This design was run with a modified .lib file in place of the original IHP SG13G2 PDK's. Gate delays, capacitances and power were changed (see the excerpt below), so these are not the results of the original IHP SG13G2. The PDK's .lef, .gds and wire RC files are unchanged.

[src/rtl/stroke_rasterizer.sv]
// Mouse-stroke rasterizer: queues pointer events and draws Bresenham line
// segments between successive pen-down points into a framebuffer write port.
module stroke_rasterizer #(
  parameter int X_W = 10,
  parameter int Y_W = 9,
  parameter int SCREEN_W = 640,
  parameter int SCREEN_H = 480,
  parameter int DATA_W = 1,
  parameter int FIFO_DEPTH = 4,
  parameter logic [DATA_W-1:0] COLOR_L = '1,
  parameter logic [DATA_W-1:0] COLOR_R = '0
) (
  input  logic               clk,
  input  logic               rst,
  input  logic [X_W-1:0]     MOUSE_X_POS,
  input  logic [Y_W-1:0]     MOUSE_Y_POS,
  input  logic               MOUSE_LEFT,
  input  logic               MOUSE_RIGHT,
  input  logic               new_event,
  input  logic               brush2,
  output logic [Y_W+X_W-1:0] wr_addr,
  output logic [DATA_W-1:0]  wr_data,
  output logic               wr_valid,
  input  logic               wr_ready,
  output logic               busy,
  output logic               overflow
);
  localparam int AW = (FIFO_DEPTH > 1) ? $clog2(FIFO_DEPTH) : 1;
  localparam int EW = X_W + Y_W + 2;
  localparam int DW = ((X_W > Y_W) ? X_W : Y_W) + 3;
  localparam logic [X_W-1:0] X_MAX = X_W'(SCREEN_W - 1);
  localparam logic [Y_W-1:0] Y_MAX = Y_W'(SCREEN_H - 1);
  localparam logic [1:0] IDLE = 2'd0, LOAD = 2'd1, DRAW = 2'd2, STEP = 2'd3;

  logic [1:0]           state_reg;
  logic [EW-1:0]        fifo_mem [FIFO_DEPTH];
  logic [AW-1:0]        wr_ptr_reg, rd_ptr_reg;
  logic [AW:0]          count_reg;
  logic                 fifo_full, fifo_pop, fifo_push;
  logic [X_W-1:0]       cur_x_reg, tgt_x_reg, last_x_reg;
  logic [Y_W-1:0]       cur_y_reg, tgt_y_reg, last_y_reg;
  logic                 pen_down_reg, brush2_reg, sx_neg_reg, sy_neg_reg, x_major_reg;
  logic [DATA_W-1:0]    color_reg;
  logic signed [DW-1:0] d_reg, inc_min_reg, inc_both_reg;
  logic [3:0]           done_reg;

  assign fifo_full = (count_reg == (AW+1)'(FIFO_DEPTH));
  assign fifo_pop  = (state_reg == LOAD);
  assign fifo_push = new_event && (!fifo_full || fifo_pop);
  assign overflow  = new_event && fifo_full && !fifo_pop;
  assign busy      = (count_reg != '0) || (state_reg != IDLE);

  always_ff @(posedge clk) begin
    if (fifo_push)
      fifo_mem[wr_ptr_reg] <= {MOUSE_X_POS, MOUSE_Y_POS, MOUSE_LEFT, MOUSE_RIGHT};
  end

  always_ff @(posedge clk or negedge rst) begin
    if (!rst) begin
      wr_ptr_reg <= '0;
      rd_ptr_reg <= '0;
      count_reg  <= '0;
    end else begin
      if (fifo_push) wr_ptr_reg <= wr_ptr_reg + 1'b1;
      if (fifo_pop)  rd_ptr_reg <= rd_ptr_reg + 1'b1;
      case ({fifo_push, fifo_pop})
        2'b10:   count_reg <= count_reg + 1'b1;
        2'b01:   count_reg <= count_reg - 1'b1;
        default: ;
      endcase
    end
  end

  // Head entry, clamped onto the visible screen
  logic [X_W-1:0] head_x, pt_x;
  logic [Y_W-1:0] head_y, pt_y;
  logic           head_l, head_r;
  assign {head_x, head_y, head_l, head_r} = fifo_mem[rd_ptr_reg];
  assign pt_x = (head_x > X_MAX) ? X_MAX : head_x;
  assign pt_y = (head_y > Y_MAX) ? Y_MAX : head_y;

  logic signed [X_W+1:0] dx, adx;
  logic signed [Y_W+1:0] dy, ady;
  logic signed [DW-1:0]  adx_e, ady_e, dmaj, dmin;
  logic                  x_major;
  assign dx      = $signed({2'b00, pt_x}) - $signed({2'b00, last_x_reg});
  assign dy      = $signed({2'b00, pt_y}) - $signed({2'b00, last_y_reg});
  assign adx     = dx[X_W+1] ? -dx : dx;
  assign ady     = dy[Y_W+1] ? -dy : dy;
  assign adx_e   = DW'(adx);
  assign ady_e   = DW'(ady);
  assign x_major = adx_e > ady_e;
  assign dmaj    = x_major ? adx_e : ady_e;
  assign dmin    = x_major ? ady_e : adx_e;

  // Brush pixels in (0,0),(1,0),(0,1),(1,1) order; off-screen ones never enter the mask
  logic [3:0] px_mask, px_pend, px_sel;
  logic       x_room, y_room, off_x, off_y, px_last, at_end;
  assign x_room = (cur_x_reg != X_MAX);
  assign y_room = (cur_y_reg != Y_MAX);

  genvar gi;
  generate
    for (gi = 0; gi < 4; gi++) begin : g_brush
      localparam bit OX = (gi % 2) == 1;
      localparam bit OY = gi >= 2;
      if (gi == 0) begin : g_origin
        assign px_mask[gi] = 1'b1;
      end else begin : g_offset
        assign px_mask[gi] = brush2_reg && (!OX || x_room) && (!OY || y_room);
      end
    end
  endgenerate

  assign px_pend  = px_mask & ~done_reg;
  assign px_sel   = px_pend & (~px_pend + 4'd1);
  assign off_x    = px_sel[1] | px_sel[3];
  assign off_y    = px_sel[2] | px_sel[3];
  assign px_last  = ((px_pend & ~px_sel) == 4'd0);
  assign at_end   = (cur_x_reg == tgt_x_reg) && (cur_y_reg == tgt_y_reg);
  assign wr_valid = (state_reg == DRAW) && (px_pend != 4'd0);
  assign wr_addr  = {cur_y_reg + Y_W'(off_y), cur_x_reg + X_W'(off_x)};
  assign wr_data  = color_reg;

  logic [X_W-1:0] step_x;
  logic [Y_W-1:0] step_y;
  logic           d_pos;
  assign step_x = sx_neg_reg ? cur_x_reg - 1'b1 : cur_x_reg + 1'b1;
  assign step_y = sy_neg_reg ? cur_y_reg - 1'b1 : cur_y_reg + 1'b1;
  assign d_pos  = !d_reg[DW-1] && (d_reg != '0);

  always_ff @(posedge clk or negedge rst) begin
    if (!rst) begin
      state_reg    <= IDLE;
      cur_x_reg    <= '0;
      cur_y_reg    <= '0;
      tgt_x_reg    <= '0;
      tgt_y_reg    <= '0;
      last_x_reg   <= '0;
      last_y_reg   <= '0;
      pen_down_reg <= 1'b0;
      brush2_reg   <= 1'b0;
      sx_neg_reg   <= 1'b0;
      sy_neg_reg   <= 1'b0;
      x_major_reg  <= 1'b0;
      color_reg    <= '0;
      d_reg        <= '0;
      inc_min_reg  <= '0;
      inc_both_reg <= '0;
      done_reg     <= '0;
    end else begin
      case (state_reg)
        IDLE: if (count_reg != '0) state_reg <= LOAD;
        LOAD: begin
          color_reg  <= head_l ? COLOR_L : COLOR_R;
          brush2_reg <= brush2;
          done_reg   <= '0;
          if (!head_l && !head_r) begin
            pen_down_reg <= 1'b0;
            last_x_reg   <= pt_x;
            last_y_reg   <= pt_y;
            state_reg    <= IDLE;
          end else if (!pen_down_reg) begin
            pen_down_reg <= 1'b1;
            last_x_reg   <= pt_x;
            last_y_reg   <= pt_y;
            cur_x_reg    <= pt_x;
            cur_y_reg    <= pt_y;
            tgt_x_reg    <= pt_x;
            tgt_y_reg    <= pt_y;
            state_reg    <= DRAW;
          end else if (pt_x == last_x_reg && pt_y == last_y_reg) begin
            state_reg <= IDLE;
          end else begin
            // Segment starts at last; the first STEP moves off it so it is not redrawn
            cur_x_reg    <= last_x_reg;
            cur_y_reg    <= last_y_reg;
            tgt_x_reg    <= pt_x;
            tgt_y_reg    <= pt_y;
            sx_neg_reg   <= dx[X_W+1];
            sy_neg_reg   <= dy[Y_W+1];
            x_major_reg  <= x_major;
            d_reg        <= (dmin <<< 1) - dmaj;
            inc_min_reg  <= dmin <<< 1;
            inc_both_reg <= (dmin - dmaj) <<< 1;
            state_reg    <= STEP;
          end
        end
        DRAW: if (wr_valid && wr_ready) begin
          done_reg <= done_reg | px_sel;
          if (px_last) begin
            if (at_end) begin
              last_x_reg <= cur_x_reg;
              last_y_reg <= cur_y_reg;
              state_reg  <= IDLE;
            end else begin
              state_reg <= STEP;
            end
          end
        end
        default: begin
          if (x_major_reg) cur_x_reg <= step_x;
          else             cur_y_reg <= step_y;
          if (d_pos) begin
            if (x_major_reg) cur_y_reg <= step_y;
            else             cur_x_reg <= step_x;
            d_reg <= d_reg + inc_both_reg;
          end else begin
            d_reg <= d_reg + inc_min_reg;
          end
          done_reg  <= '0;
          state_reg <= DRAW;
        end
      endcase
    end
  end
endmodule

[config.mk]
export PLATFORM = ihp-sg13g2
export DESIGN_NAME = stroke_rasterizer
export DESIGN_NICKNAME = d
export VERILOG_FILES = /design/src/rtl/stroke_rasterizer.sv
export SDC_FILE = /design/constraint.sdc
export NUM_CORES = 1
export LEC_CHECK = 0
export ABC_CLOCK_PERIOD_IN_PS = 10130
export BUFFER_PORTS_ARGS = -buffer_cell sg13g2_buf_2
export CAP_MARGIN = 20
export CORE_ASPECT_RATIO = 1.25
export CORE_MARGIN = 24
export CORE_UTILIZATION = 45
export DETAILED_ROUTE_END_ITERATION = 10
export LIB_FILES = /design/modified/sg13g2_stdcell_typ_1p20V_25C.lib
export PLACE_DENSITY = 0.71
export SYNTH_ARGS = -nofsm -noshare
export SYNTH_HDL_FRONTEND = slang
export SYNTH_SLANG_ARGS = --single-unit
[constraint.sdc]
create_clock -name clk -period 10.13 [get_ports clk]
set_input_delay 0.5065 -clock clk [delete_from_list [all_inputs] [get_ports clk]]
set_output_delay 0.5065 -clock clk [all_outputs]
set_load 0.03 [all_outputs]
[ihp-sg13g2_excerpts/config.mk]
# Some lines of ihp-sg13g2/config.mk
# The design's config.mk overrides what is set with ?=.
export DONT_USE_CELLS += \
sg13g2_lgcp_1 \
sg13g2_sighold \
sg13g2_slgcp_1 \
sg13g2_dfrbp_2
export IO_PLACER_V ?= Metal2
export IO_PLACER_H ?= Metal3
export CORE_MARGIN ?= 17.5
export PLACE_DENSITY ?= 0.65
export MIN_ROUTING_LAYER    ?= Metal2
export MAX_ROUTING_LAYER    ?= Metal5
[ihp-sg13g2_excerpts/tech.lef]
# Some lines of ihp-sg13g2/lef/sg13g2_tech.lef
LAYER Metal2
  TYPE ROUTING ;
  DIRECTION VERTICAL ;
  PITCH 0.48 ;
  WIDTH 0.20 ;
END Metal2
LAYER Metal3
  TYPE ROUTING ;
  DIRECTION HORIZONTAL ;
  PITCH 0.42 ;
  WIDTH 0.20 ;
END Metal3
LAYER Metal4
  TYPE ROUTING ;
  DIRECTION VERTICAL ;
  PITCH 0.48 ;
  WIDTH 0.20 ;
END Metal4
LAYER Metal5
  TYPE ROUTING ;
  DIRECTION HORIZONTAL ;
  PITCH 0.42 ;
  WIDTH 0.20 ;
END Metal5
# Some lines of ihp-sg13g2/lef/sg13g2_stdcell.lef
SITE CoreSite
  CLASS CORE ;
  SIZE 0.48 BY 3.78 ;
END CoreSite
[ihp-sg13g2_excerpts/setRC.tcl]
# Some lines of ihp-sg13g2/setRC.tcl
# Resistance in kohm and capacitance in pF, per um of wire. Final timing uses extracted values instead.
set_layer_rc -layer Metal2 -resistance 2.53519E-03 -capacitance 1.69121E-04
set_layer_rc -layer Metal3 -resistance 1.54329E-03 -capacitance 1.82832E-04
set_layer_rc -layer Metal4 -resistance 6.31424E-04 -capacitance 1.66454E-04
set_layer_rc -layer Metal5 -resistance 6.84051E-04 -capacitance 8.57431E-05
set_wire_rc -signal -resistance 2.07259E-03 -capacitance 1.73072E-04
set_wire_rc -clock -resistance 2.48603E-03 -capacitance 1.44812E-04
[ihp-sg13g2_excerpts/modified/cells.lib]
/* Modified .lib (not the original IHP SG13G2 values) */
/* Excerpt of the modified library that the flow read. It holds, for a selection of cell families,
   the type with the most instances after synthesis (run 1). Some cells of the worst setup path
   after layout (run 1) are included. Delay tables are given for some arcs of that path, cut to the
   rows and columns near its slews and loads. Where several tables fit an arc's edges, the slowest
   sets its delay; tables that set no delay on this path are left out. Further tables are examples,
   with their first few index points only. Everything else is left out. */
/* /design/modified/sg13g2_stdcell_typ_1p20V_25C.lib (modified) */
library (sg13g2_stdcell_typ_1p20V_25C) {
  delay_model : table_lookup;
  capacitive_load_unit (1,pf);
  leakage_power_unit : "1pW";
  time_unit : "1ns";
  voltage_unit : "1V";
  nom_voltage : 1.2;
  power_lut_template (POWER_7x7ds1) {
    variable_1 : input_transition_time;
    variable_2 : total_output_net_capacitance;
  }
  lu_table_template (TIMING_DELAY_7x7ds1) {
    variable_1 : input_net_transition;
    variable_2 : total_output_net_capacitance;
  }
  power_lut_template (passive_POWER_7x1ds1) {
    variable_1 : input_transition_time;
  }
  cell (sg13g2_a21oi_1) {
    area : 9.072;
    cell_leakage_power : 104.174;
    pin (Y) {
      direction : "output";
      function : "!((A1*A2)+B1)";
    }
    pin (A1) {
      direction : "input";
      capacitance : 0.00325503;
    }
    pin (A2) {
      direction : "input";
      capacitance : 0.00329345;
    }
    pin (B1) {
      direction : "input";
      capacitance : 0.00310855;
    }
  }
  cell (sg13g2_a221oi_1) {
    area : 14.5152;
    pin (Y) {
      direction : "output";
      function : "!((A1*A2)+(B1*B2)+C1)";
      timing () {
        related_pin : "B1";
        timing_sense : negative_unate;
        timing_type : combinational;
        when : "(A1 * !A2 * B2 * !C1)";
        cell_rise (TIMING_DELAY_7x7ds1) {
          index_1 ("0.0186, 0.0966, 0.174");
          index_2 ("0.0234, 0.039");
          values ( \
            "0.305119, 0.446801", \
            "0.335729, 0.478025", \
            "0.362475, 0.505128" \
          );
        }
      }
    }
    pin (A1) {
      direction : "input";
      capacitance : 0.00320387;
    }
    pin (A2) {
      direction : "input";
      capacitance : 0.00324267;
    }
    pin (B1) {
      direction : "input";
      capacitance : 0.00315849;
    }
    pin (B2) {
      direction : "input";
      capacitance : 0.00326224;
    }
    pin (C1) {
      direction : "input";
      capacitance : 0.00308437;
    }
  }
  cell (sg13g2_and2_1) {
    area : 9.072;
    cell_leakage_power : 96.327;
    pin (X) {
      direction : "output";
      function : "(A*B)";
      timing () {
        related_pin : "A";
        timing_sense : positive_unate;
        timing_type : combinational;
        cell_rise (TIMING_DELAY_7x7ds1) {
          index_1 ("0.0186, 0.0966, 0.174");
          index_2 ("0.001, 0.0234, 0.039");
          values ( \
            "0.0583418, 0.118872, 0.157331", \
            "0.0866687, 0.148056, 0.186447", \
            "0.105258, 0.167372, 0.205962" \
          );
        }
      }
    }
    pin (A) {
      direction : "input";
      capacitance : 0.00348331;
    }
    pin (B) {
      direction : "input";
      capacitance : 0.00347448;
    }
  }
  cell (sg13g2_buf_1) {
    area : 7.2576;
    cell_leakage_power : 83.8409;
    pin (X) {
      direction : "output";
      function : "A";
      timing () {
        related_pin : "A";
        timing_sense : positive_unate;
        timing_type : combinational;
        cell_rise (TIMING_DELAY_7x7ds1) {
          index_1 ("0.174, 0.3294, 0.6408");
          index_2 ("0.039, 0.0648");
          values ( \
            "0.216486, 0.289142", \
            "0.248648, 0.320975", \
            "0.295038, 0.367273" \
          );
        }
      }
    }
    pin (A) {
      direction : "input";
      capacitance : 0.00305558;
    }
  }
  cell (sg13g2_dfrbpq_1) {
    area : 48.9888;
    cell_leakage_power : 336.941;
    pin (Q) {
      direction : "output";
      function : "IQ";
      timing () {
        related_pin : "CLK";
        timing_sense : non_unate;
        timing_type : rising_edge;
        cell_rise (TIMING_DELAY_7x7ds1) {
          index_1 ("0.0186, 0.0966");
          index_2 ("0.039, 0.0648, 0.108");
          values ( \
            "0.296657, 0.377151, 0.511038", \
            "0.33951, 0.419604, 0.553579" \
          );
        }
      }
    }
    pin (CLK) {
      direction : "input";
      capacitance : 0.00285277;
      internal_power () {
        rise_power (passive_POWER_7x1ds1) {
          index_1 ("0.0186, 0.0966");
          values ( \
            "0.00927931, 0.00895482" \
          );
        }
      }
    }
    pin (D) {
      direction : "input";
      capacitance : 0.00146221;
    }
    pin (RESET_B) {
      direction : "input";
      capacitance : 0.00523926;
    }
    ff (IQ,IQN) {
      clear : "RESET_B'";
      clocked_on : "CLK";
      next_state : "D";
    }
  }
  cell (sg13g2_inv_1) {
    area : 5.4432;
    cell_leakage_power : 44.7323;
    pin (Y) {
      direction : "output";
      function : "!(A)";
      timing () {
        related_pin : "A";
        timing_sense : negative_unate;
        timing_type : combinational;
        cell_rise (TIMING_DELAY_7x7ds1) {
          index_1 ("0.0186, 0.0966, 0.174");
          index_2 ("0.001, 0.0234");
          values ( \
            "0.013984, 0.0577299", \
            "0.0270867, 0.0866177", \
            "0.0336323, 0.1095" \
          );
        }
      }
    }
    pin (A) {
      direction : "input";
      capacitance : 0.00346961;
    }
  }
  cell (sg13g2_mux2_1) {
    area : 18.144;
    cell_leakage_power : 128.096;
    pin (X) {
      direction : "output";
      function : "(!S*A0)+(S*A1)";
      internal_power () {
        related_pin : "S";
        rise_power (POWER_7x7ds1) {
          index_1 ("0.0186, 0.0966, 0.174");
          index_2 ("0.001, 0.0234, 0.039");
          values ( \
            "0.00798756, 0.00832249, 0.00834669", \
            "0.00790718, 0.00822512, 0.00827651", \
            "0.00787972, 0.00813536, 0.00818957" \
          );
        }
      }
    }
    pin (A0) {
      direction : "input";
      capacitance : 0.00286397;
    }
    pin (A1) {
      direction : "input";
      capacitance : 0.00297115;
    }
    pin (S) {
      direction : "input";
      capacitance : 0.00520182;
    }
  }
  cell (sg13g2_mux4_1) {
    area : 38.1024;
    pin (X) {
      direction : "output";
      function : "(A0*(!S0*!S1))+(A1*(S0*!S1))+(A2*(!S0*S1))+(A3*(S0*S1))";
      timing () {
        related_pin : "S0";
        timing_sense : negative_unate;
        timing_type : combinational;
        when : "(A2 * !A3 * S1)";
        cell_fall (TIMING_DELAY_7x7ds1) {
          index_1 ("0.174, 0.3294");
          index_2 ("0.001, 0.0234, 0.039");
          values ( \
            "0.184376, 0.241684, 0.27001", \
            "0.210762, 0.267934, 0.296145" \
          );
        }
      }
    }
    pin (A0) {
      direction : "input";
      capacitance : 0.00286587;
    }
    pin (A1) {
      direction : "input";
      capacitance : 0.00284253;
    }
    pin (A2) {
      direction : "input";
      capacitance : 0.00286448;
    }
    pin (A3) {
      direction : "input";
      capacitance : 0.00292809;
    }
    pin (S0) {
      direction : "input";
      capacitance : 0.00849624;
    }
    pin (S1) {
      direction : "input";
      capacitance : 0.00516859;
    }
  }
  cell (sg13g2_nand2_1) {
    area : 7.2576;
    cell_leakage_power : 34.9356;
    pin (Y) {
      direction : "output";
      function : "!(A*B)";
    }
    pin (A) {
      direction : "input";
      capacitance : 0.00303023;
    }
    pin (B) {
      direction : "input";
      capacitance : 0.00312703;
    }
  }
  cell (sg13g2_nand4_1) {
    area : 10.8864;
    pin (Y) {
      direction : "output";
      function : "!(A*B*C*D)";
      timing () {
        related_pin : "D";
        timing_sense : negative_unate;
        timing_type : combinational;
        cell_fall (TIMING_DELAY_7x7ds1) {
          index_1 ("0.0186, 0.0966, 0.174");
          index_2 ("0.001, 0.0234");
          values ( \
            "0.0605581, 0.19045", \
            "0.0794196, 0.211689", \
            "0.092345, 0.228808" \
          );
        }
      }
    }
    pin (A) {
      direction : "input";
      capacitance : 0.00301458;
    }
    pin (B) {
      direction : "input";
      capacitance : 0.00316086;
    }
    pin (C) {
      direction : "input";
      capacitance : 0.00318052;
    }
    pin (D) {
      direction : "input";
      capacitance : 0.00314931;
    }
  }
  cell (sg13g2_nor2_1) {
    area : 7.2576;
    cell_leakage_power : 77.1189;
    pin (Y) {
      direction : "output";
      function : "!(A+B)";
    }
    pin (A) {
      direction : "input";
      capacitance : 0.00294946;
    }
    pin (B) {
      direction : "input";
      capacitance : 0.00283149;
    }
  }
  cell (sg13g2_nor4_1) {
    area : 10.8864;
    pin (Y) {
      direction : "output";
      function : "!(A+B+C+D)";
      timing () {
        related_pin : "C";
        timing_sense : negative_unate;
        timing_type : combinational;
        cell_fall (TIMING_DELAY_7x7ds1) {
          index_1 ("0.3294, 0.6408");
          index_2 ("0.001, 0.0234");
          values ( \
            "0.0741565, 0.164163", \
            "0.0960007, 0.223934" \
          );
        }
      }
    }
    pin (A) {
      direction : "input";
      capacitance : 0.00289715;
    }
    pin (B) {
      direction : "input";
      capacitance : 0.00291291;
    }
    pin (C) {
      direction : "input";
      capacitance : 0.00288316;
    }
    pin (D) {
      direction : "input";
      capacitance : 0.00274761;
    }
  }
  cell (sg13g2_o21ai_1) {
    area : 9.072;
    cell_leakage_power : 87.3816;
    pin (Y) {
      direction : "output";
      function : "!((A1+A2)*B1)";
      timing () {
        related_pin : "A2";
        timing_sense : negative_unate;
        timing_type : combinational;
        cell_fall (TIMING_DELAY_7x7ds1) {
          index_1 ("0.0186, 0.0966");
          index_2 ("0.001, 0.0234");
          values ( \
            "0.0294918, 0.100255", \
            "0.0469242, 0.126556" \
          );
        }
      }
      internal_power () {
        related_pin : "B1";
        rise_power (POWER_7x7ds1) {
          index_1 ("0.0186, 0.0966, 0.174");
          index_2 ("0.001, 0.0234");
          values ( \
            "0.00205411, 0.00267701", \
            "0.00186809, 0.00239073", \
            "0.00204793, 0.00221528" \
          );
        }
      }
    }
    pin (A1) {
      direction : "input";
      capacitance : 0.00394471;
    }
    pin (A2) {
      direction : "input";
      capacitance : 0.0039085;
    }
    pin (B1) {
      direction : "input";
      capacitance : 0.00375527;
    }
  }
  cell (sg13g2_or2_1) {
    area : 9.072;
    cell_leakage_power : 54.0006;
    pin (X) {
      direction : "output";
      function : "(A+B)";
    }
    pin (A) {
      direction : "input";
      capacitance : 0.00308594;
    }
    pin (B) {
      direction : "input";
      capacitance : 0.0028714;
    }
  }
  cell (sg13g2_or3_1) {
    area : 12.7008;
    pin (X) {
      direction : "output";
      function : "(A+B+C)";
      timing () {
        related_pin : "C";
        timing_sense : positive_unate;
        timing_type : combinational;
        cell_fall (TIMING_DELAY_7x7ds1) {
          index_1 ("0.174, 0.3294, 0.6408");
          index_2 ("0.001, 0.0234");
          values ( \
            "0.169296, 0.248274", \
            "0.205368, 0.286607", \
            "0.255283, 0.343097" \
          );
        }
      }
    }
    pin (A) {
      direction : "input";
      capacitance : 0.00324279;
    }
    pin (B) {
      direction : "input";
      capacitance : 0.00315954;
    }
    pin (C) {
      direction : "input";
      capacitance : 0.00300385;
    }
  }
  cell (sg13g2_tiehi) {
    area : 7.2576;
    cell_leakage_power : 29.6137;
    pin (L_HI) {
      direction : "output";
      function : "1";
    }
  }
  cell (sg13g2_xnor2_1) {
    area : 14.5152;
    cell_leakage_power : 167.5;
    pin (Y) {
      direction : "output";
      function : "!(A^B)";
    }
    pin (A) {
      direction : "input";
      capacitance : 0.00680237;
    }
    pin (B) {
      direction : "input";
      capacitance : 0.00615686;
    }
  }
  cell (sg13g2_xor2_1) {
    area : 14.5152;
    pin (X) {
      direction : "output";
      function : "(A^B)";
      timing () {
        related_pin : "B";
        timing_sense : non_unate;
        timing_type : combinational;
        cell_fall (TIMING_DELAY_7x7ds1) {
          index_1 ("0.0966, 0.174, 0.3294");
          index_2 ("0.0234, 0.039");
          values ( \
            "0.181414, 0.248027", \
            "0.21961, 0.28989", \
            "0.279875, 0.361735" \
          );
        }
      }
    }
    pin (A) {
      direction : "input";
      capacitance : 0.00695178;
    }
    pin (B) {
      direction : "input";
      capacitance : 0.00621409;
    }
  }
}
The following results are with the modified .lib, not the original.
* After elaboration in Yosys (flattened, before gate mapping)
Memories as Yosys holds them, arrays and structs flattened.
Cells that the tools add are included.
** Operators by class
- $lt $le $gt $ge :: 3
- $add $sub $neg :: 19
- Bitwise logic cells :: 13
- Multiplexer cells :: 58
- Shift operators :: 0
- Eq/ne operators :: 21
- Multipliers :: 0
- Divide/modulo/power cells :: 0
- Reductions and logical operators :: 35
** Operator list (number)
- 10-bit 2-to-1 mux :: 15
- 9-bit 2-to-1 mux :: 15
- 13-bit 2-to-1 mux :: 5
- 10-bit one-hot mux with 2 select lines :: 2
- 9-bit one-hot mux with 2 select lines :: 2
- 13-bit adder :: 2
- 13-bit one-hot mux with 2 select lines :: 1
- 12-bit 2-to-1 mux :: 2
- 10-bit == test :: 2
- 9-bit == test :: 2
- 2-bit 2-to-1 mux :: 7
- 13-bit nonzero test :: 1
- 13-bit subtractor :: 1
- 4-bit bitwise AND :: 3
- 12-bit by 11-bit greater-than comparator with 1-bit output :: 1
- 1-bit logical AND :: 12
- 2-bit inequality test, second input constant :: 6
- 11-bit negation with 12-bit output :: 1
- 4-bit inverter :: 3
- 12-bit subtractor :: 1
- 11-bit 2-to-1 mux :: 1
- 10-bit negation with 11-bit output :: 1
- 10-bit by 10-bit subtractor with 11-bit output :: 1
- 10-bit by 1-bit adder with 10-bit output :: 1
- other kinds (40) :: 61
** Word-level totals
- Bits in latches :: 0
- Bits in read-only memories :: 0
- Output and inout port bits :: 23
- Memories :: 1
- RAM bits :: 84
- Flip-flop bits (word level) :: 113
- Logic and storage cells :: 170
** Memories
- fifo_mem :: depth 4, width 21, read ports 1, clocked after memory_dff 0, write ports 1, RTL line 36 : logic [EW-1:0] fifo_mem [FIFO_DEPTH];

* Logic depth before layout (Yosys ltp)
Gate-level depths: netlist (run 1).
- Depth after elaboration :: 13
- Mapped depth :: 33
- Depth with buffers taken out :: 20

* Least setup slack after synthesis (run 1)
Ideal clock, no wire load.
- Path type :: reg-to-reg
- Start :: reg rd_ptr_reg[0]
- End :: reg d_reg[9]
- Data arrival time :: 3.660 ns
- Path buffers :: 11
- Path slack :: 6.314 ns
- Clock period less this slack :: 3.816 ns
- Setup time :: 0.156 ns
- Stages on the path, launching flop included :: 32
- Required time :: 9.974 ns
- Path through :: dfrbpq_1 -> buf_8 -> mux4_1 -> buf_4 -> o21ai_1 -> buf_2 -> and2_1 -> buf_4 -> nor2_1 -> or4_1 -> a21oi_2 -> nand4_1 -> buf_2 -> a221oi_1 -> buf_2 -> xor2_1 -> buf_4 -> or3_1 -> a221oi_1 -> a221oi_1 -> a221oi_1 -> buf_4 -> buf_8 -> mux2_1 -> o21ai_1 -> and3_2 -> buf_8 -> o21ai_1 -> buf_4 -> and2_2 -> a21o_1 -> a221oi_1
** Between the ends
- Longest elaborated chain between the ends :: 13
- Elaborated cells on any way between the ends :: 28
- Those cells by class :: add/sub: 5; order compare: 3; eq/ne: 4; mux: 10; reduce/logical: 5; memory: 1
** RTL lines
- from (decl) :: RTL line 37 : logic [AW-1:0] wr_ptr_reg, rd_ptr_reg;
- from (signal assigned) :: RTL line 65 : if (fifo_pop) rd_ptr_reg <= rd_ptr_reg + 1'b1;
- memory 4 x 21 bit (*)
- 10-bit greater-than comparator / 9-bit greater-than comparator (equally long branches) :: RTL line 79, 80
- 10-bit 2-to-1 mux / 9-bit 2-to-1 mux (equally long branches) :: RTL line 79, 80
- 10-bit by 10-bit subtractor with 11-bit output / 9-bit by 9-bit subtractor with 10-bit output (equally long branches) :: RTL line 86, 87
- 11-bit negation with 12-bit output / 10-bit negation with 11-bit output (equally long branches) :: RTL line 88, 89
- 12-bit 2-to-1 mux / 11-bit 2-to-1 mux (equally long branches) :: RTL line 88, 89
- 12-bit by 11-bit greater-than comparator with 1-bit output :: RTL line 92 : assign x_major = adx_e > ady_e;
- 12-bit 2-to-1 mux / 13-bit 2-to-1 mux (equally long branches) :: RTL line 94, 93
- 13-bit subtractor :: RTL line 183 : d_reg <= (dmin <<< 1) - dmaj;
- 13-bit 2-to-1 mux :: RTL line 172 : end else if (pt_x == last_x_reg && pt_y == last_y_reg) begin
- 13-bit 2-to-1 mux :: RTL line 163 : end else if (!pen_down_reg) begin
- 13-bit 2-to-1 mux :: RTL line 158 : if (!head_l && !head_r) begin
- 13-bit one-hot mux with 2 select lines :: RTL line 152 : case (state_reg)
- to (signal assigned) :: RTL line 183
- to (signal assigned) :: RTL line 207 : d_reg <= d_reg + inc_both_reg;
- to (signal assigned) :: RTL line 209 : d_reg <= d_reg + inc_min_reg;
- to (decl) :: RTL line 44 : logic signed [DW-1:0] d_reg, inc_min_reg, inc_both_reg;
Mark *: on every way between the ends. The rest lies on a longest branch, timed or not. The select of a mux whose other input is x is not followed.
A chain may end at the register's enable or synchronous reset.

* Final worst setup path (run 1)
- Start :: reg rd_ptr_reg[1]
- End :: reg inc_both_reg[10]
** Between the ends
- Longest elaborated chain between the ends :: 9
- Elaborated cells on any way between the ends :: 24
- Those cells by class :: add/sub: 5; order compare: 3; eq/ne: 2; mux: 6; bitwise: 2; reduce/logical: 5; memory: 1
** RTL lines
- memory 4 x 21 bit (*)
- 10-bit greater-than comparator / 9-bit greater-than comparator (equally long branches) :: RTL line 79, 80
- 10-bit 2-to-1 mux / 9-bit 2-to-1 mux (equally long branches) :: RTL line 79, 80
- 10-bit by 10-bit subtractor with 11-bit output / 9-bit by 9-bit subtractor with 10-bit output (equally long branches) :: RTL line 86, 87
- 11-bit negation with 12-bit output / 10-bit negation with 11-bit output (equally long branches) :: RTL line 88, 89
- 12-bit 2-to-1 mux / 11-bit 2-to-1 mux (equally long branches) :: RTL line 88, 89
- 12-bit by 11-bit greater-than comparator with 1-bit output :: RTL line 92
- 12-bit 2-to-1 mux / 13-bit 2-to-1 mux (equally long branches) :: RTL line 94, 93
- 12-bit subtractor :: RTL line 185 : inc_both_reg <= (dmin - dmaj) <<< 1;
- to (signal assigned) :: RTL line 185
- to (decl) :: RTL line 44
Mark *: on every way between the ends. The rest lies on a longest branch, timed or not.

* The excerpt's cells in the synthesized netlist (run 1)
** Cells by type
- o21ai_1 :: number 194, total area 1760.0 µm²
- dfrbpq_1 :: number 193, total area 9454.8 µm²
- nand2_1 :: number 165, total area 1197.5 µm²
- mux2_1 :: number 156, total area 2830.5 µm²
- buf_1 :: number 139, total area 1008.8 µm²
- nor2_1 :: number 132, total area 958.0 µm²
- a21oi_1 :: number 109, total area 988.8 µm²
- xnor2_1 :: number 100, total area 1451.5 µm²
- inv_1 :: number 78, total area 424.6 µm²
- and2_1 :: number 33, total area 299.4 µm²
- a221oi_1 :: number 32, total area 464.5 µm²
- xor2_1 :: number 27, total area 391.9 µm²
- nand4_1 :: number 26, total area 283.0 µm²
- or2_1 :: number 22, total area 199.6 µm²
- mux4_1 :: number 21, total area 800.2 µm²
- nor4_1 :: number 18, total area 196.0 µm²
- or3_1 :: number 11, total area 139.7 µm²
- tiehi :: number 1, total area 7.3 µm²
- other types (23) :: number 370, total area 4084.6 µm²
- total :: number 1827, total area 26940.6 µm²

* Worst setup path after layout (run 1), arc by arc
Loads are pin plus wire capacitance. Wire resistance can move a delay away from a plain table lookup.
** Launch
- Path type :: reg-to-reg
- Launch clock arrival :: 0.4367 ns
** Arcs
- dfrbpq_1 :: pins CLK to Q, edges rise to rise, wire delay to the input 0.0000 ns, slew at the input 0.0288 ns, fanout 7, output load 0.0452 pF, cell delay 0.3211 ns
- buf_1 :: pins A to X, edges rise to rise, wire delay to the input 0.0005 ns, slew at the input 0.2104 ns, fanout 8, output load 0.0639 pF, cell delay 0.2934 ns
- buf_1 :: pins A to X, edges rise to rise, wire delay to the input 0.0013 ns, slew at the input 0.2670 ns, fanout 8, output load 0.0610 pF, cell delay 0.2970 ns
- mux4_1 :: pins S0 to X, edges rise to fall, wire delay to the input 0.0009 ns, slew at the input 0.2553 ns, fanout 5, output load 0.0239 pF, cell delay 0.2560 ns
- nand2_1 :: pins B to Y, edges fall to rise, wire delay to the input 0.0005 ns, slew at the input 0.0724 ns, fanout 3, output load 0.0171 pF, cell delay 0.0720 ns
- nand4_1 :: pins D to Y, edges rise to fall, wire delay to the input 0.0001 ns, slew at the input 0.0640 ns, fanout 4, output load 0.0177 pF, cell delay 0.1692 ns
- a221oi_1 :: pins C1 to Y, edges fall to rise, wire delay to the input 0.0002 ns, slew at the input 0.1624 ns, fanout 8, output load 0.0352 pF, cell delay 0.3844 ns
- nor4_1 :: pins C to Y, edges rise to fall, wire delay to the input 0.0007 ns, slew at the input 0.5030 ns, fanout 2, output load 0.0093 pF, cell delay 0.1276 ns
- nor3_1 :: pins B to Y, edges fall to rise, wire delay to the input 0.0001 ns, slew at the input 0.0919 ns, fanout 6, output load 0.0355 pF, cell delay 0.3026 ns
- a21o_1 :: pins A2 to X, edges rise to rise, wire delay to the input 0.0005 ns, slew at the input 0.3478 ns, fanout 5, output load 0.0260 pF, cell delay 0.2714 ns
- a221oi_1 :: pins A1 to Y, edges rise to fall, wire delay to the input 0.0002 ns, slew at the input 0.1198 ns, fanout 3, output load 0.0193 pF, cell delay 0.1902 ns
- xor2_1 :: pins B to X, edges fall to fall, wire delay to the input 0.0001 ns, slew at the input 0.1636 ns, fanout 8, output load 0.0352 pF, cell delay 0.2668 ns
- or3_1 :: pins C to X, edges fall to fall, wire delay to the input 0.0006 ns, slew at the input 0.2664 ns, fanout 3, output load 0.0116 pF, cell delay 0.2288 ns
- a221oi_1 :: pins A2 to Y, edges fall to rise, wire delay to the input 0.0000 ns, slew at the input 0.0654 ns, fanout 2, output load 0.0107 pF, cell delay 0.2305 ns
- o21ai_1 :: pins B1 to Y, edges rise to fall, wire delay to the input 0.0002 ns, slew at the input 0.2007 ns, fanout 2, output load 0.0084 pF, cell delay 0.0842 ns
- a221oi_1 :: pins B1 to Y, edges fall to rise, wire delay to the input 0.0000 ns, slew at the input 0.0657 ns, fanout 5, output load 0.0299 pF, cell delay 0.3823 ns
- buf_1 :: pins A to X, edges rise to rise, wire delay to the input 0.0007 ns, slew at the input 0.4367 ns, fanout 7, output load 0.0521 pF, cell delay 0.3008 ns
- mux2_1 :: pins S to X, edges rise to fall, wire delay to the input 0.0009 ns, slew at the input 0.2202 ns, fanout 2, output load 0.0136 pF, cell delay 0.1698 ns
- a221oi_1 :: pins B2 to Y, edges fall to rise, wire delay to the input 0.0002 ns, slew at the input 0.0461 ns, fanout 4, output load 0.0274 pF, cell delay 0.3630 ns
- a22oi_1 :: pins B1 to Y, edges rise to fall, wire delay to the input 0.0003 ns, slew at the input 0.4047 ns, fanout 4, output load 0.0191 pF, cell delay 0.2484 ns
- nand2_2 :: pins A to Y, edges fall to rise, wire delay to the input 0.0003 ns, slew at the input 0.1919 ns, fanout 2, output load 0.0138 pF, cell delay 0.0602 ns
- o21ai_1 :: pins A2 to Y, edges rise to fall, wire delay to the input 0.0001 ns, slew at the input 0.0479 ns, fanout 2, output load 0.0106 pF, cell delay 0.0676 ns
- a21o_1 :: pins A2 to X, edges fall to fall, wire delay to the input 0.0001 ns, slew at the input 0.0612 ns, fanout 1, output load 0.0043 pF, cell delay 0.1311 ns
- a22oi_1 :: pins B1 to Y, edges fall to rise, wire delay to the input 0.0000 ns, slew at the input 0.0324 ns, fanout 1, output load 0.0021 pF, cell delay 0.0712 ns
** At the end point
- Data arrival time :: 5.7346 ns
- Required time :: 10.4138 ns
- Path slack :: 4.6792 ns

The following results are with the modified .lib, not the original.
==> impl.org, run 1 <==
** Cells and area
- Number of diodes :: 0
- Compared with the post-synthesis result, the final layout area differs by 6.03%.
- Across the whole layout, storage elements account for about 9500 µm².
- The register with the most flip-flops in the layout has 84 of them.
- In the final layout, the share of cells above drive strength 1 is 0.0646.
- The filler cells instantiated in the layout total 3,406.
- Summing all multi-input logic gate instances after layout gives 15,200 µm².
- At the end of the flow, the number of nets in the layout was 1,962.

** Worst setup path
- Kind of critical path :: reg2reg
- The worst setup path is captured at a register.
- Slowest library cell on the worst path :: sg13g2_a221oi_1
- Worst Path Max Fanout :: 8
- Worst Setup Start Kind :: register
- Worst path max stage delay :: 0.38 ns
- Worst reg-to-reg path cell count :: 23
- CP dominant cell by count :: sg13g2_a221oi_1
- At the worst endpoint, the arrival time is 5.73 ns.
- The critical path goes through buf_1 -> buf_1 -> mux4_1 -> nand2_1 -> nand4_1 -> a221oi_1 -> nor4_1 -> nor3_1 -> a21o_1 -> a221oi_1 -> xor2_1 -> or3_1 -> a221oi_1 -> o21ai_1 -> a221oi_1 -> buf_1 -> mux2_1 -> a221oi_1 -> a22oi_1 -> nand2_2 -> o21ai_1 -> a21o_1 -> a22oi_1.
- At the worst endpoint, the required time is 10.41 ns.

** Synthesis
- Among all flip-flop cells after synthesis, the most frequent one is sg13g2_dfrbpq_1.
- For this run, the register share of the synthesized area comes to 0.351.
- Count of mapped cells out of synthesis :: 1,827
- Seq cells post-synth :: 193
- Averaged over all synthesized cells, the footprint is between 10 and 15 µm².
- Post-Syn Area :: 26,900 µm²
- Count of cell types in the netlist :: 41
- For this run, the number of Yosys warnings is 1.

** STA
- Measured against its own limit, the worst slew margin works out to 0.780.
- Unrepaired setup endpoints after global routing :: false
- The final-report hold violation count came to 0.
- Between clock sinks in the finished design, the worst skew comes to 0.0175 ns.
- For the pin with the worst max-slew slack, the measured transition is 0.552 ns.
- For this run, the top clock speed supported by timing is about 180 MHz.
- Max-fanout violation count :: 1
- Post-Route Setup TNS :: 0 ns
- The worst path in the final design needs a cycle of 5.45 ns, including I/O delays and setup.
- Setup violations remaining at the end of the flow were counted as 0.
- The final number of max-transition violations is 0.
- Period Utilization, post-route :: 0.538

** Placement
- Port buffering added 48 buffers.
- The wire-length estimate of the detail-placed layout is 44,000 µm.
- The congestion estimate from routability-driven global placement came to between 0.5 and 0.6.

** Die
- Starting density of the core :: 0.460
- Die footprint :: around 86,000 µm²
- Tap cell instance count :: 0
- IO Count :: 49
- Horizontal extent of the die :: 267 µm
- Placeable core region :: a little under 60,000 µm²
- Row count :: 71
- Y dimension of the die :: 322 µm

** Drt
- Final ANT Viol Nets :: 0
- Wire per inst :: 28.7 µm
- Final wirelength :: 55,500 µm
- Post-DR vias/cell :: 6.92
- 1st-iter DRT viols :: 984
- Total via count in the routed design :: 13,386
- The first TritonRoute pass finished after 5 iterations.
- DRC violation count after routing :: 0

** Global route
- Antenna violations before repair :: 0
- GRT Overall Usage :: 0.0843
- The via count of the first global-routing pass came to 13,029.
- Overflow left after global routing :: 0
- Pin count of the biggest net entering global routing :: 17
- First-pass GRT wire length :: 87,000 µm

** CTS
- TritonCTS created a little under 50 clock buffers.
- In this run, post-CTS hold repair placed 0 buffers.
- Once the clock tree was built, the resizer swapped 0 gates to a different size.
- CTS tree :: built
- Buffers added to address setup during post-CTS repair amount to 0.
- At the later pin of the worst-skew pair, clock insertion delay measures around 0.44 ns.
- Root Driver :: sg13g2_buf_8
- The clock passes through at most 3 buffers.
- Number of clock sinks :: 193
- In this run the number of H-tree levels came out at 5.
- Clock-pin slew on the worst setup and hold paths :: 0.03 ns

** Flow run
- Across the run, the number of max-cap violations was 0.

** Outcome
- Status :: finished, violations left
- The checks that failed: max-fanout violations.

** Min path
- The worst hold path belongs to the class in2reg.
- Along the worst hold path, the cell count comes to 3.
-- worst max-delay path, delay by kind of cell, from the launching register on --
kind | cells | cell delay [ns]
xor gates and xnor gates | 1 | 0.27
DFF | 1 | 0.32
and+or+nand+nor | 6 | 0.96
buffers and inverters | 3 | 0.89
AOI/OAI and AO/OA | 11 | 2.41
muxes | 2 | 0.43
-- cells in the final DEF, fill, tap and decap left out, drive strengths merged --
cell	instances
nor2b	22
nand2	169
nor3	46
xor2	27
or3	11
xnor2	100
and2	34
or2	22
nor2	136
or4	9
buf	227
nand2b	33
tiehi	84
nand4	26
a21o	31
a221oi	32
nand3b	8
and4	7
a22oi	38
mux2	157
inv	78
dfrbpq	193
mux4	21
nand3	84
nor4	18
a21oi	119
and3	9
o21ai	194
-- metal layers --
metal | share of wire | wire, µm | vias up | GRT usage
Metal3 | 0.43 | 23700 | 521 | 0.127
Metal4 | 0.066 | 3640 | 7 | 0.00687
Metal5 | 0.0014 | 78 | - | 0
Metal1 | - | - | 6627 | -
Metal2 | 0.51 | 28100 | 6231 | 0.214
-- worst paths after layout --
path	from	end	slack [ns]
worst min-delay path	brush2	brush2_reg	0.23
max in group asynchronous	rst	wr_data	8.99
min in group asynchronous	rst	cur_x_reg[2]	0.39
worst max-delay path	rd_ptr_reg[1]	inc_both_reg[10]	4.68
worst max register to register	rd_ptr_reg[1]	inc_both_reg[10]	4.68
worst min register to register	inc_min_reg[3]	inc_min_reg[3]	0.29
-- through the flow --
step | hold WS [ns] | std cells | instance area [µm²] | setup slack [ns] | utilization
finish | 0.234 | 1935 | 28600 | 4.68 | 0.487
global placement | 0.274 | 1885 | 27100 | 5.01 | 0.462
detailed placement | 0.279 | 1885 | 27100 | 4.81 | 0.462
floorplan | 0.266 | 1910 | 27500 | 6.31 | -
global route | 0.185 | 1935 | 28600 | 4.24 | 0.487
CTS | 0.210 | 1935 | 28600 | 4.73 | 0.487
-- cells in the mapped netlist (8+ instances only) --
cell type        instances  area (µm²)
sg13g2_or3_1            11         140
sg13g2_buf_4            22         319
sg13g2_nand2_1         165        1200
sg13g2_a21o_1           31         394
sg13g2_mux2_1          156        2830
sg13g2_xor2_1           27         392
sg13g2_nand2b_1         32         290
sg13g2_buf_1           139        1010
sg13g2_nand4_1          26         283
sg13g2_buf_2            33         299
sg13g2_or4_1             9         131
sg13g2_a22oi_1          38         412
sg13g2_a221oi_1         32         464
sg13g2_nand3_1          84         762
sg13g2_nor4_1           18         196
sg13g2_xnor2_1         100        1450
sg13g2_inv_1            78         425
sg13g2_a21oi_1         109         989
sg13g2_nor2_1          132         958
sg13g2_mux4_1           21         800
sg13g2_a21oi_2          10         145
sg13g2_nor3_1           42         381
sg13g2_or2_1            22         200
sg13g2_and2_1           33         299
sg13g2_nor2b_1          21         191
sg13g2_nand3b_1          8         102
sg13g2_dfrbpq_1        193        9450
sg13g2_o21ai_1         194        1760
-- final cells by class --
class	instances	area share
clock buffer	50	0.0529
multi-input combinational	1353	0.532
tie	84	0.0213
timing repair buffer	177	0.0480
inverter	78	0.0149
sequential	193	0.331
-- cell families (layout without fill, tap and decap cells) --
kind of cell,after synthesis,after routing,synth area share
xor gates and xnor gates,127,127,0.0684
DFF,193,193,0.351
buffers and inverters,280,305,0.0848
muxes,178,178,0.136
AOI/OAI and AO/OA,414,414,0.155
other,1,84,0.000269
and+or+nand+nor,634,634,0.205
Power of run 1 is left out: the tool's default activity adds up to more than one toggle a clock period on the data nets, which glitch-free logic cannot reach.
==> run 2, diff against run 1 <==
--- a/config.mk
+++ b/config.mk
@@ -5,7 +5,8 @@
 export SDC_FILE = /design/constraint.sdc
 export NUM_CORES = 1
 export LEC_CHECK = 0
-export ABC_CLOCK_PERIOD_IN_PS = 10130
+export ABC_AREA = 1
+export ABC_CLOCK_PERIOD_IN_PS = 4800
 export BUFFER_PORTS_ARGS = -buffer_cell sg13g2_buf_2
 export CAP_MARGIN = 20
 export CORE_ASPECT_RATIO = 1.25
@@ -13,7 +14,7 @@
 export CORE_UTILIZATION = 45
 export DETAILED_ROUTE_END_ITERATION = 10
 export LIB_FILES = /design/modified/sg13g2_stdcell_typ_1p20V_25C.lib
-export PLACE_DENSITY = 0.71
+export PLACE_DENSITY = 0.74
 export SYNTH_ARGS = -nofsm -noshare
 export SYNTH_HDL_FRONTEND = slang
 export SYNTH_SLANG_ARGS = --single-unit
==> constraint.sdc (replaced) <==
create_clock -name clk -period 4.8 [get_ports clk]
set_input_delay 0.24 -clock clk [delete_from_list [all_inputs] [get_ports clk]]
set_output_delay 0.24 -clock clk [all_outputs]
set_load 0.03 [all_outputs]
The following results are with the modified .lib, not the original.
==> run 2 against run 1 <==
Critical endpoint is now d_reg[12]. Worst setup slack worse by 4.0 ns. Flip-flop and latch count unchanged. Largest cell class unchanged. Sequential share of layout area increased by 2.6 points. First-iteration DRC count shrank 12%. Synthesized cell count grew 2.7%. Global-route usage down 0.15 points. Core utilization grew 1.9 points. Die area fell by 9.1%. Clock skew down 0.0098 ns. Clock-buffer cell count is the same. Register-to-register slack got worse by 4.0 ns. The run still ends with max-fanout violations unresolved. Cell area down 7.3%.
==> impl.org, run 2 <==
** Synthesis
- Seq cells post-synth :: 193 (unchanged)
- Predominant post-synthesis flop cell :: sg13g2_dfrbpq_1 (unchanged)
- The area fraction of the dominant cell type after synthesis was 0.393 (was 0.351).
- List of most frequent post-synthesis cells: sg13g2_nand2_1, sg13g2_o21ai_1, sg13g2_inv_1 (was sg13g2_o21ai_1, sg13g2_dfrbpq_1, sg13g2_nand2_1).
- Post-Syn Area :: 24,000 µm² (was 26,900 µm²)
- The mean cell area of the mapped netlist came to 12.8 µm² (was 14.7 µm²).
- Cell with the most instances after synthesis :: sg13g2_nand2_1 (was sg13g2_o21ai_1)
- Top cells by area in the synthesized netlist :: sg13g2_dfrbpq_1, sg13g2_nand2_1, sg13g2_o21ai_1 (was sg13g2_dfrbpq_1, sg13g2_mux2_1, sg13g2_o21ai_1)
- The number of distinct standard cells referenced by the synthesized netlist was 35 (was 41).
- The synthesized instance count is 1,876 (was 1,827).
- The Yosys warning count was 1 (unchanged).
- Sequential-to-total area share from yosys stat :: 0.393 (was 0.351)
- The cell taking the most area after synthesis is sg13g2_dfrbpq_1 (unchanged).

** Placement
- DPL Wire Length :: 39,200 µm (was 44,000 µm)
- The total of buffers placed on input and output ports came to 48 (unchanged).
- The placed cell area came to 24,600 µm² (was 27,100 µm²).
- The final weighted congestion of routability-driven global placement is 0.498 (was 0.548).

** Cells and area
- Final core utilization :: 0.506 (was 0.487)
- Synth-to-layout area growth :: 10.2% (was 6.03%)
- The post-route standard cell area excluding fillers is 26,500 µm² (was 28,600 µm²).
- The post-layout net count came to 2,108 (was 1,962).
- The number of flip-flops in the largest register came to 84 (unchanged).
- Leading cell type in the layout, fill and taps excluded :: sg13g2_nand2_1 (was sg13g2_o21ai_1)
- Number of diodes :: 0 (unchanged)
- Share of layout cells above drive strength 1 :: 0.0827 (was 0.0646)
- Top library cells by usage in the layout, fill and taps aside: sg13g2_nand2_1, sg13g2_o21ai_1, sg13g2_inv_1 (was sg13g2_o21ai_1, sg13g2_dfrbpq_1, sg13g2_nand2_1).

** Die
- The die area came to 78,000 µm² (was 85,800 µm²).
- The core area came to 52,300 µm² (was 58,600 µm²).
- IO Count :: 49 (unchanged)
- The standard-cell row count is 67 (was 71).
- Starting density of the core :: 0.460 (about the same)
- The number of well-tap cells placed is 0 (unchanged).
- The width of the die came to 255 µm (was 267 µm).
- The die outline height is 306 µm (was 322 µm).

** Global route
- First-pass GRT wire length :: 77,300 µm (was 87,000 µm)
- The pin count of the biggest net entering global routing was 17 (unchanged).
- The total congestion overflow came to 0 (unchanged).
- The via count of the first global-routing pass came to 11,919 (was 13,029).
- The overall track demand over capacity in global routing was 0.0828 (was 0.0843).
- The initial antenna violation count was 0 (unchanged).

** Worst setup path
- The kind of end point of the critical path is a register (unchanged).
- The data arrival time at the worst-slack endpoint came to 4.48 ns (was 5.73 ns).
- The data required time of the critical path was 5.11 ns (was 10.41 ns).
- Launch point of the worst reg-to-reg path :: rd_ptr_reg[1] (unchanged)
- Kind of critical path :: reg2reg (unchanged)
- Worst Path Max Fanout :: 8 (unchanged)
- The cell repeated most along the worst path was sg13g2_nand2_2 (was sg13g2_a221oi_1).
- Worst Setup Start Kind :: register (unchanged)
- Worst reg-to-reg path cell count :: 44 (was 23)
- Slowest library cell on the worst path :: sg13g2_dfrbpq_1 (was sg13g2_a221oi_1)
- The setup slack of the most critical reg-to-reg path came to 0.63 ns (was 4.68 ns).
- Reg-to-reg endpoint :: d_reg[12] (was inc_both_reg[10])
- The delay of the slowest critical-path stage was 0.31 ns (was 0.38 ns).

** CTS
- TritonCTS buffer count :: 49 (unchanged)
- Root Driver :: sg13g2_buf_8 (unchanged)
- Buffers inserted during post-CTS setup optimization :: 0 (unchanged)
- Source-to-sink clock delay at the later pin of the worst-skew pair :: 0.43 ns (was 0.44 ns)
- Number of cells upsized or downsized after cts :: 0 (unchanged)
- H-tree Lvls :: 5 (unchanged)
- The number of buffers on the longest clock path was 3 (unchanged).
- CTS tree :: built (unchanged)
- Count of hold buffers inserted by post-cts repair :: 20 (was 0)
- The clock-pin slew on the worst setup and hold paths came to 0.03 ns (about the same).
- The total clock sinks is 193 (unchanged).

** Outcome
- Status :: finished, violations left (unchanged)
- Violated checks :: max-fanout violations (unchanged)

** Drt
- The remaining design rule violation count came to 0 (unchanged).
- The sum of routed wire segments on Metal2 was 25,900 µm (was 28,100 µm).
- DR WL Metal4 :: 2360 µm (was 3640 µm)
- The routed wire length on Metal3 is 20,700 µm (was 23,700 µm).
- Wire per inst :: 23.5 µm (was 28.7 µm)
- 1st-iter DRT viols :: 870 (was 984)
- The count of antenna-violating nets left after detailed routing is 0 (unchanged).
- The total routed wirelength was 48,900 µm (was 55,500 µm).
- Number of search-and-repair iterations in the first detailed-routing pass :: 5 (unchanged)
- Total via count in the routed design :: 12,457 (was 13,386)
- The ratio of routed vias to standard cells is 5.99 (was 6.92).

** STA
- Hold_ws :: 0.0343 ns (was 0.234 ns)
- Unrepaired setup endpoints after global routing :: false (unchanged)
- The clock skew came to 0.00767 ns (was 0.0175 ns).
- The highest attainable clock frequency is 240 MHz (was 183 MHz).
- The part of the cycle the worst path needs was 0.869 (was 0.538).
- The clock period minus worst slack came to 4.17 ns (was 5.45 ns).
- Post-Route Setup TNS :: 0 ns (unchanged)
- The final number of setup-violating endpoints is 0 (unchanged).
- Max-fanout violation count :: 1 (unchanged)
- The final number of max-transition violations is 0 (unchanged).
- Slew @ Worst Pin :: 0.496 ns (was 0.552 ns)
- The final-report hold violation count is 0 (unchanged).
- The worst slew slack as a fraction of its limit is 0.802 (was 0.780).

** Min path
- Worst Hold End :: fifo_mem[3][15] (was brush2_reg)
- Cell depth of the worst min-delay path :: 3 (unchanged)
- The startpoint of the tightest hold check path is MOUSE_X_POS[4] (was brush2).
- Worst hold path class :: in2reg (unchanged)

** Flow run
- The max-capacitance violation count is 0 (unchanged).
## run 2: stage by stage
stage	cells	setup WS, ns
5_1_grt	2081	0.206
2_1_floorplan	1959	1.79
3_3_place_gp	2011	0.878
6_report	2081	0.630
4_1_cts	2081	0.716
3_5_place_dp	2011	0.711
## run 2: cells by family (layout without fill, tap and decap cells)
family | after synthesis | after routing | synth area share
xor gates and xnor gates | 94 | 94 | 0.0568
and+or+nand+nor | 909 | 909 | 0.305
other | 1 | 84 | 0.000302
AOI/OAI and AO/OA | 346 | 346 | 0.133
muxes | 13 | 13 | 0.00982
DFF | 193 | 193 | 0.393
buffers and inverters | 320 | 442 | 0.101
## run 2: area by class of cell
class                   instances  area [µm²]
clock buffers                  50        1510
fillers                      3091       25800
inverters                     210        1170
multi-input cells            1362       12100
flip-flops and latches        193        9450
tie cells                      84         610
repair buffers                182        1600
## run 2: worst max-delay path by stage
stage	endpoint	slack [ns]	start	cells after the start
2_1_floorplan	d_reg[12]	1.79	rd_ptr_reg[0]	50
6_report	d_reg[12]	0.63	rd_ptr_reg[1]	44
4_1_cts	d_reg[12]	0.72	rd_ptr_reg[1]	44
3_3_place_gp	d_reg[10]	0.88	rd_ptr_reg[1]	44
5_1_grt	d_reg[10]	0.21	rd_ptr_reg[1]	44
3_5_place_dp	d_reg[12]	0.71	rd_ptr_reg[1]	44
## run 2: metal layers
layer,GRT usage,vias up,share of wire
Metal2,0.216,5655,0.53
Metal1,-,6420,-
Metal5,0,-,0.00014
Metal3,0.124,380,0.42
Metal4,0.00144,2,0.048
## run 2: worst max-delay path, delay by kind of cell, from the launching register on
family	cells	cell delay, ns
simple gates	34	2.22
buf+inv	7	1.08
xor+xnor	2	0.38
flops	1	0.31
compound gates	1	0.08
Power of run 2 is left out for the same reason.
